===== src/rtl/alu_issue.sv =====
// rtl/alu_issue.sv - command sequencer in front of the 16-bit ALU; `ALU_ISSUE_CHAIN_EN adds accumulator chaining
module alu_issue #(
  parameter int WIDTH = 16,
  parameter int OP_W  = 2
) (
  input  logic             clk,
  input  logic             rst,
  input  logic             cmd_valid,
  output logic             cmd_ready,
  input  logic [WIDTH-1:0] cmd_x,
  input  logic [WIDTH-1:0] cmd_y,
  input  logic             cmd_zx,
  input  logic             cmd_zy,
  input  logic             cmd_no,
  input  logic [OP_W-1:0]  cmd_op,
`ifdef ALU_ISSUE_CHAIN_EN
  input  logic             cmd_chain,
`endif
  output logic [WIDTH-1:0] alu_x,
  output logic [WIDTH-1:0] alu_y,
  output logic             alu_zx,
  output logic             alu_zy,
  output logic             alu_no,
  output logic [OP_W-1:0]  alu_op,
  input  logic [WIDTH-1:0] alu_result,
  input  logic             alu_is_negative,
  output logic             res_valid,
  input  logic             res_ready,
  output logic [WIDTH-1:0] res_data,
  output logic             res_zero,
  output logic             res_neg
);

  typedef enum logic [1:0] {
    S_IDLE    = 2'd0,
    S_ISSUE   = 2'd1,
    S_CAPTURE = 2'd2,
    S_RESP    = 2'd3
  } state_t;

  state_t           r_state;
  logic             w_accept;
  logic [WIDTH-1:0] w_x_src;

  // A result being drained in RESP frees the slot for the next command in the same cycle.
  assign cmd_ready = (r_state == S_IDLE) | ((r_state == S_RESP) & res_ready);
  assign w_accept  = cmd_valid & cmd_ready;

`ifdef ALU_ISSUE_CHAIN_EN
  logic [WIDTH-1:0] r_bypass;

  always_ff @(posedge clk or negedge rst) begin
    if (!rst) begin
      r_bypass <= '0;
    end else if (r_state == S_CAPTURE) begin
      r_bypass <= alu_result;
    end
  end

  assign w_x_src = cmd_chain ? r_bypass : cmd_x;
`else
  assign w_x_src = cmd_x;
`endif

  always_ff @(posedge clk or negedge rst) begin
    if (!rst) begin
      r_state   <= S_IDLE;
      alu_x     <= '0;
      alu_y     <= '0;
      alu_zx    <= 1'b0;
      alu_zy    <= 1'b0;
      alu_no    <= 1'b0;
      alu_op    <= '0;
      res_valid <= 1'b0;
      res_data  <= '0;
      res_zero  <= 1'b0;
      res_neg   <= 1'b0;
    end else begin
      // ALU drive registers only move on an accept, so they stay stable through ISSUE.
      if (w_accept) begin
        alu_x  <= w_x_src;
        alu_y  <= cmd_y;
        alu_zx <= cmd_zx;
        alu_zy <= cmd_zy;
        alu_no <= cmd_no;
        alu_op <= cmd_op;
      end
      case (r_state)
        S_IDLE: begin
          if (w_accept) begin
            r_state <= S_ISSUE;
          end
        end
        S_ISSUE: begin
          r_state <= S_CAPTURE;
        end
        S_CAPTURE: begin
          // ALU is_zero is pre-negation, so zero is recomputed from the final value.
          res_data  <= alu_result;
          res_zero  <= (alu_result == '0);
          res_neg   <= alu_is_negative;
          res_valid <= 1'b1;
          r_state   <= S_RESP;
        end
        S_RESP: begin
          if (res_ready) begin
            res_valid <= 1'b0;
            r_state   <= w_accept ? S_ISSUE : S_IDLE;
          end
        end
        default: begin
          r_state <= S_IDLE;
        end
      endcase
    end
  end

endmodule


===== config.mk =====
export PLATFORM = asap7
export DESIGN_NAME = alu_issue
export DESIGN_NICKNAME = d
export VERILOG_FILES = /design/src/rtl/alu_issue.sv
export SDC_FILE = /design/constraint.sdc
export NUM_CORES = 1
export LEC_CHECK = 0
export ABC_AREA = 1
export BUFFER_PORTS_ARGS = -buffer_cell BUFx4_ASAP7_75t_R
export CORE_UTILIZATION = 53
export CORNER = TC
export DETAILED_ROUTE_END_ITERATION = 8
export GPL_TIMING_DRIVEN = 0
export PLACE_DENSITY = 0.83
export RECOVER_POWER = 25
export SYNTH_ARGS = -nofsm -noshare
export SYNTH_HDL_FRONTEND = slang
export SYNTH_SLANG_ARGS = --single-unit

===== constraint.sdc =====
# times in ps, capacitances in fF
create_clock -name clk -period 410 [get_ports clk]
set_input_delay 41 -clock clk [delete_from_list [all_inputs] [get_ports clk]]
set_output_delay 41 -clock clk [all_outputs]
set_load 5 [all_outputs]

==> results.cfg, run 1 <==
[setup_path]
path_class = flip-flop to primary output
worstSetupEndpointType = primary output
cp.arrival_ps = 308
cp-start-kind = flip-flop
crit_path_max_fanout = 10
crit_chain = INVx3 > NAND2x2 > NAND2x2 > BUFx12f > BUFx12f > INVx1 > BUFx4
cpLargestDelayFamily = buffers and inverters
cp.required_ps = 369
crit_buf_inv = 5
cpPeakStageDelay_ps = 85
cp_slowest_cell = DFFASRHQNx1

[logic_synthesis]
synth_cells = 311
netlist_area_um2 = 44.1
yosysSeqAreaShare_pct = 49.8
synth_area_per_cell_um2 = 0.142
synthDistinctLibCells = 17
ys_ff_latch = 58
yosysWarnings = 1

[die]
die_h_um = 11.1
start_util_pct = 54.6
die_w_um = 11.1
pin_count = 115
dieArea_um2 = 124
core_area_um2 = 80.8
rows = 33

[timing]
fin_crit_ps = 349
fmax_mhz = 2870
setup_viol = 0
final.setup.tns_ps = 0
slew-limit-headroom_pct = 18.9
drv_slew = 0
rsz0062_at_grt = false
fin_crit_sh_pct = 85.0
finalHoldViolations = 0
worstMarginPinSlew_ps = 259
finalClockSkew_ps = 4.98

[finish]
stdcell_count = 603
nets = 590
syn_to_final_growth_pct = 46.8
fin_util_pct = 80.2
drive_gt1_share_pct = 37.6
antenna_cells = 0
final_common_cell = BUFx4
layout_common_cells = 113 x BUFx4, 72 x NAND2x1, 62 x INVx1

[global_routing]
track_usage_pct = 9.65
grt_pass1_vias = 3322
grt_max_degree = 59
overflow = 0
grt_pass1_wl_mm = 1.52

[place]
dp_hpwl_um = 676
port_buffers = 114
dp.cells = 548
finalWeightedCongestion = 0.541

[power_and_ir_drop]
total_power_mw = 1.07
leakage_nw = 47.6
powerDensity_nw_per_um2 = 16500
ir_drop_mv = 4.79

[status]
status = complete, no violations

[clock_network]
cts_buffers = 9
cts_setup_buffers = 0
clkLatencyLatePin_ps = 62
cts_tree = done
cts_resized = 0
clk_pin_slew_ps = 30
clock_path_buffers = 2
cts_sinks = 58
hold_buffers = 15
htree_levels = 3
root_buffer = BUFx2

[drt]
drc_errors = 0
firstDrtPassIters = 5
vias_per_cell = 5.60
drtIter0Drc = 80
vias = 3378
ant_nets = 0
wl_um = 931
routedWlPerCell_um = 1.54

[run]
maxCapViolations = 0

[worst_hold_path]
hold_class = input port to flip-flop
[routing by layer]
metal,wire length [um],GRT usage [%],up-vias
M1,-,-,1314
M2,318,19.7,1769
M3,439,18.0,220
M4,113,5.06,75
M5,59,5.22,0
M6,0,0,0
M7,0,0,-
[registers in the layout (all words and copies together) (netlist names)]
register,flops
r_state,2
alu_zx,1
alu_x,16
res_valid,1
res_neg,1
res_data,16
alu_op,2
alu_zy,1
res_zero,1
alu_no,1
alu_y,16
[final timing paths]
check                                         from  slack [ps]  cells past startpoint                  endpoint
max                         r_state[1]$_DFFE_PN0P_          61                      7                 cmd_ready
min reg2reg                res_data[9]$_DFFE_PN0P_          57                      1   res_data[9]$_DFFE_PN0P_
max in group asynchronous                      rst         313                      2  res_data[10]$_DFFE_PN0P_
max reg2reg                 r_state[1]$_DFFE_PN0P_         157                      7     alu_y[10]$_DFFE_PN0P_
min in group asynchronous                      rst          39                      2     alu_x[11]$_DFFE_PN0P_
min                                  alu_result[9]           7                      3   res_data[9]$_DFFE_PN0P_
[final cells by class]
| cell class | instances | area, um2 |
|---|---|---|
| plain buffers | 17 | 2.38 |
| clock buffers | 14 | 1.62 |
| clock inverters | 2 | 0.160 |
| fillers | 405 | 16.0 |
| inverters | 63 | 2.78 |
| multi-input cells | 172 | 17.0 |
| flip-flops and latches | 58 | 22.0 |
| well taps | 66 | 1.92 |
| tie cells | 58 | 2.54 |
| repair buffers | 153 | 14.4 |
[cells in the mapped netlist]
| cell type | number | area [um2] |
|---|---|---|
| AOI21x1 | 2 | 0.233 |
| AO21x1 | 18 | 1.57 |
| NOR2x1 | 11 | 0.962 |
| BUFx2 | 7 | 0.510 |
| INVx3 | 1 | 0.0729 |
| AND3x1 | 15 | 1.31 |
| NAND2x1 | 72 | 6.30 |
| NAND2x2 | 12 | 1.75 |
| AND2x2 | 2 | 0.175 |
| BUFx12f | 5 | 1.31 |
| OAI21x1 | 39 | 4.55 |
| TIEHIx1 | 1 | 0.0437 |
| DFFASRHQNx1 | 58 | 22.0 |
| OA21x2 | 1 | 0.102 |
| BUFx3 | 3 | 0.262 |
| INVx1 | 62 | 2.71 |
| BUFx6f | 2 | 0.292 |
[power breakdown]
part | leakage, nW | internal [mW] | switching (mW)
clock network | 2.19 | 0.0706 | 0.0634
registers | 9.67 | 0.263 | 0.0246
logic | 35.7 | 0.266 | 0.379
total | 47.6 | 0.600 | 0.467
[logic make-up (layout without fill, tap and decap cells)]
group,after synthesis,in the layout,share of synthesized area [%]
other cells,1,58,0.0991
compound gates,60,60,14.6
flops,58,58,49.8
buf+inv,80,249,11.7
simple gates,112,112,23.8
[worst register-to-register path, delay by kind of cell, from the launching register on]
family | cells | stage delay (ps)
AOI/OAI and AO/OA | 1 | 15
and+or+nand+nor | 3 | 58
DFF | 1 | 85
buffers and inverters | 3 | 77
[through the flow]
stage	instance area [um2]	hold WS (ps)	setup WS, ps
3_3_place_gp	60.2	57.8	136
5_1_grt	64.8	3.60	47.3
6_report	64.8	6.71	61.3
2_1_floorplan	46.6	19.8	164
3_5_place_dp	60.2	58.2	135
4_1_cts	63.1	0.110	62.2
No activity file was read; power rests on OpenSTA's default activity.
==> inputs of run 2 (changes only) <==
- ABC_AREA: 1 -> unset
- PLACE_DENSITY: 0.83 -> 0.85
==> run 2 against run 1 <==
  * Synthesized cell count fell by 16%
  * Synthesized area decreased by 13%
  * Hold slack improved by 4.3 ps
  * Count of clock-buffer cells in the layout is 1 higher
  * Fmax up 4.5%
  * Die area shrank 11%
  * Via count fell by 4.6%
  * Sequential power up 5%
  * Largest power group unchanged
  * Highest routed layer unchanged
==> results.cfg, run 2 <==
[setup_path]
cpLargestDelayFamily = buffers and inverters
crit_buf_inv = 4
rr_worst_depth = 6
cp_slowest_cell = DFFASRHQNx1
path_class = flip-flop to primary output
worstSetupEndpointType = primary output
crit_path_max_fanout = 10
cp-start-kind = flip-flop
crit_cells = 6
cp.required_ps = 369
cpPeakStageDelay_ps = 75
cp_common_cell = INVx1
cp.arrival_ps = 293
crit_chain = INVx1 > AND3x1 > BUFx2 > NOR2x1 > INVx1 > BUFx4

[clock_network]
cts_sinks = 58
cts_buffers = 9
cts_setup_buffers = 0
cts_tree = done
htree_levels = 3
clkLatencyLatePin_ps = 59
root_buffer = BUFx2
clk_pin_slew_ps = 28
clock_path_buffers = 2

[finish]
reg_top3 = alu_x (16), alu_y (16), res_data (16)
antenna_cells = 0
nets = 502
syn_to_final_growth_pct = 45.7
nFillCells = 351
layout_common_cells = 112 x BUFx4, 59 x INVx1, 58 x DFFASRHQNx1, 58 x TIEHIx1, 56 x AO21x1
stdcell_count = 510
drive_gt1_share_pct = 42.2
multi_input_area_um2 = 12.1
seq_area_um2 = 22.0
final_common_cell = BUFx4

[logic_synthesis]
yosys-top-cells-area = DFFASRHQNx1 57%, AO21x1 13%, OA211x2 11%
netlist.area_leader.share_pct = 57.4
yosysWarnings = 1
synthArstFlopShare_pct = 100
synth_top_area_cell = DFFASRHQNx1
synth_area_per_cell_um2 = 0.146
synth_cells = 262
synthDistinctLibCells = 17
ys_ff_latch = 58
synth_flop_cell = DFFASRHQNx1
yosysSeqAreaShare_pct = 57.4
netlist_area_um2 = 38.3
synth_most_common_cell = INVx1
synthTopCellsByCount = 59 x INVx1, 58 x DFFASRHQNx1, 56 x AO21x1

[timing]
fin_crit_sh_pct = 81.3
fmax_mhz = 3000
whs_ps = 11.0
finalClockSkew_ps = 4.22
slew-limit-headroom_pct = 18.0
rsz0062_at_grt = false
fin_crit_ps = 334
final.setup.tns_ps = 0
setup_viol = 0
worstMarginPinSlew_ps = 262
drv_slew = 0
finalHoldViolations = 0

[power_and_ir_drop]
powerDensity_nw_per_um2 = 17500
ir_drop_mv = 3.87
leakage_nw = 41.5

[die]
die_w_um = 10.5
die_h_um = 10.5
pin_count = 115
rows = 31
dieArea_um2 = 110
core_area_um2 = 70.5
start_util_pct = 54.3

[drt]
vias_per_cell = 6.32
drt-m2-wl_um = 321
drc_errors = 0
vias = 3223
wl_um = 893
dr_wl_m4_um = 110
routedWlPerCell_um = 1.75
wl_m3_um = 397
drtIter0Drc = 76
ant_nets = 0
firstDrtPassIters = 3

[global_routing]
grt_pass1_wl_mm = 1.42
grt_pass1_vias = 3047
track_usage_pct = 10.2
grt_max_degree = 59
overflow = 0

[status]
status = complete, no violations

[place]
dp_hpwl_um = 691
dp.cells = 494
finalWeightedCongestion = 0.544
port_buffers = 113

[worst_hold_path]
hold_class = input port to flip-flop
whs_path_depth = 3

[run]
maxCapViolations = 0
==> run 2: cell count changes in the layout (fill, tap and decap cells not counted), sizes merged, moves of 6 or more <==
cell,previous run,this run
AO21,18,57
NOR2,11,1
OAI21,39,2
NAND2,84,3
INV,65,59
OA211,0,37
BUF,184,149
==> run 2: what timing repair did <==
| action | 4_1_cts | 5_1_grt |
|---|---|---|
| resized for setup | 0 | 0 |
| hold buffers | 0 | 1 |
| hold endpoints to repair | 0 | 5 |
==> run 2: per-layer routing <==
metal	GRT usage (%)	share of wire (%)
M2	23.2	36
M3	18.6	44
M4	3.42	12
M5	5.58	7.2
M6	0	0
M7	0	0
==> run 2: report_power, final <==
part	total (mW)	leakage [nW]	switching (mW)	internal (mW)
Sequential	0.300	9.85	0.0246	0.276
Clock	0.125	1.98	0.0575	0.0671
Combinational	0.551	29.7	0.309	0.242
Total	0.975	41.5	0.391	0.584
==> run 2: kinds of logic (layout without fill, tap and decap cells) <==
family	Yosys count	after routing	synth area share, %
AO/OA/AOI/OAI	97	97	25.2
other	1	58	0.114
AND/OR/NAND/NOR	27	27	6.43
flip-flops	58	58	57.4
buffers and inverters	79	208	10.9
==> run 2: path summary, 6_finish.rpt <==
check                      slack, ps                    from                     end
min reg2reg                       67    res_zero$_DFFE_PN0P_    res_zero$_DFFE_PN0P_
min in group asynchronous         38                     rst     res_neg$_DFFE_PN0P_
min                               11          alu_result[11]    res_zero$_DFFE_PN0P_
max in group asynchronous        313                     rst  r_state[1]$_DFFE_PN0P_
max                               76  r_state[0]$_DFFE_PN0P_               cmd_ready
max reg2reg                      157  r_state[0]$_DFFE_PN0P_    alu_x[5]$_DFFE_PN0P_
==> run 2: area by class of cell <==
class	count	area share, %
buffer	20	2.85
multi-input combinational	124	21.7
sequential	58	39.4
timing repair buffer	114	20.7
inverter	59	4.62
tie	58	4.55
tap	62	3.24
clock buffer	15	2.90
==> run 2: metrics by stage <==
stage,worst slack [ps],power [mW],cell area [um2],util [%]
global placement,147,0.850,54.2,76.8
floorplan,170,0.669,40.8,-
global route,63.1,1.01,55.8,79.2
finish,76.5,0.975,55.8,79.2
detailed placement,145,0.856,54.2,76.8
CTS,74.7,0.978,55.8,79.1
==> run 2: worst reg2reg max path, stage delays in order (launching register included) <==
cell         delay [ps]
DFFASRHQNx1          75
INVx1                23
AND3x1               38
BUFx6f               26
BUFx3                26
OA211x2              30
AO21x1               17
==> inputs of run 3 (changes only) <==
- CORE_UTILIZATION: 53 -> 50
- PLACE_DENSITY: 0.85 -> 0.81
- clock period: 410 -> 320 ps (I/O delays scaled with it)
==> run 3 against run 2 <==
  * Via count shrank 1.1%
  * Power grew 29%
  * Sequential share of layout area shrank 0.43 points
  * Routed wire length shrank 0.34%
  * Non-clock buffer count grew 6
  * Setup slack lost 58 ps
  * First-iteration DRC count shrank 12%
  * Critical path depth is the same
  * Global-route usage shrank 0.46 points
  * Flip-flop and latch count is the same
  * Critical endpoint unchanged
  * Clock power grew 26%
==> results.cfg, run 3 (synthesis gave the netlist of run 2 again) <==
[status]
status = complete, no violations

[clock_network]
clk_pin_slew_ps = 32
cts_buffers = 9
root_buffer = BUFx2
cts_tree = done
cts_sinks = 58
clock_path_buffers = 2
htree_levels = 3
clkLatencyLatePin_ps = 61

[setup_path]
path_class = flip-flop to primary output
cp.required_ps = 288
cp.arrival_ps = 269
crit_path_max_fanout = 10
rr_worst_depth = 6
cp-start-kind = flip-flop
worstSetupEndpointType = primary output
reg2reg_setup_slack_ps = 76
r2r-end = alu_zy$_DFFE_PN0P_
worstReg2RegStart = r_state[1]$_DFFE_PN0P_

[finish]
drive_gt1_share_pct = 43.3
syn_to_final_growth_pct = 47.3
reg_top3 = alu_x (16), alu_y (16), res_data (16)
final_common_cell = BUFx4
antenna_cells = 0
fin_util_pct = 75.1
layout_common_cells = 112 x BUFx4, 59 x INVx1, 58 x DFFASRHQNx1, 58 x TIEHIx1, 56 x AO21x1
nets = 508
nFillCells = 378

[drt]
vias_per_cell = 6.14
vias = 3189
drc_errors = 0
routedWlPerCell_um = 1.71
drtIter0Drc = 67
firstDrtPassIters = 3
ant_nets = 0
wl_um = 890

[worst_hold_path]
hold_end = res_neg$_DFFE_PN0P_
hold_class = input port to flip-flop
whs_path_depth = 3
min-delay-start = alu_is_negative

[power_and_ir_drop]
ir_drop_mv = 4.92
leakage_nw = 42.3
powerDensity_nw_per_um2 = 22200

[place]
dp_hpwl_um = 684
port_buffers = 113
finalWeightedCongestion = 0.553

[timing]
fmax_mhz = 3320
setup_viol = 0
final.setup.tns_ps = 0
finalHoldViolations = 0
whs_ps = 4.99
slew-limit-headroom_pct = 18.8
fin_crit_ps = 301
worstMarginPinSlew_ps = 260
fin_crit_sh_pct = 94.2
rsz0062_at_grt = false
finalClockSkew_ps = 4.73
drv_slew = 0

[global_routing]
overflow = 0
track_usage_pct = 9.75
grt_max_degree = 59
grt_pass1_vias = 2972
grt_pass1_wl_mm = 1.39

[die]
start_util_pct = 51.0
core_area_um2 = 75.1
pin_count = 115
die_w_um = 10.8
rows = 32
dieArea_um2 = 116
die_h_um = 10.8

[run]
maxCapViolations = 0
==> run 3: worst max path at each step <==
stage,start,endpoint,slack (ps),cells past startpoint
6_report,r_state[1]$_DFFE_PN0P_,cmd_ready,19,6
5_1_grt,r_state[1]$_DFFE_PN0P_,cmd_ready,5,6
4_1_cts,r_state[0]$_DFFE_PN0P_,cmd_ready,3,6
3_5_place_dp,r_state[0]$_DFFE_PN0P_,cmd_ready,64,6
3_3_place_gp,r_state[0]$_DFFE_PN0P_,cmd_ready,66,6
2_1_floorplan,r_state[0]$_DFFE_PN0P_,cmd_ready,89,5
==> run 3: through the flow <==
stage / instance area, um2 / worst slack, ps / power (mW) / std cells
3_3_place_gp: 54.2 / 66.4 / 1.09 / 496
4_1_cts: 56.1 / 2.90 / 1.25 / 514
2_1_floorplan: 40.8 / 89.1 / 0.857 / 319
6_report: 56.4 / 18.6 / 1.25 / 519
3_5_place_dp: 54.2 / 63.9 / 1.10 / 496
5_1_grt: 56.4 / 5.13 / 1.29 / 519
==> run 3: worst max-delay path: stages (launching register included) <==
cell	delay [ps]
DFFASRHQNx1	65
INVx1	24
AND3x2	41
BUFx6f	24
NOR2x1	13
INVx1	11
BUFx4	29
==> run 3: final cells by class <==
type                            count  area [um2]  share of cell area, %
Timing Repair Buffer              120        12.0                   21.3
Inverter                           59        2.58                   4.57
Sequential cell                    58        22.0                   39.0
Tie cell                           58        2.54                   4.50
Multi-Input combinational cell    124        12.1                   21.5
Tap cell                           64        1.87                   3.31
Clock inverter                      3       0.219                  0.388
Clock buffer                       13        1.41                   2.51
Buffer                             20        1.66                   2.95
==> run 3: repair_timing <==
action	4_1_cts	5_1_grt
hold buffers	2	4
endpoints found under the hold margin	59	2
gates resized for setup	2	1
gates cloned	0	0
setup buffers	0	1
setup endpoints to repair	1	1
==> run 3: where the power goes <==
group	total (mW)	switching [mW]	internal (mW)
registers	0.384	0.0311	0.353
logic	0.712	0.397	0.314
clock network	0.158	0.0792	0.0785
==> run 3: per-layer routing <==
metal  vias up  wire length, um  track usage [%]
M1        1190                -                -
M2        1657              317             22.4
M3         262              405             17.7
M4          80              106             3.37
M5           0               60             5.07
M6           0                0                0
M7           -                0                0
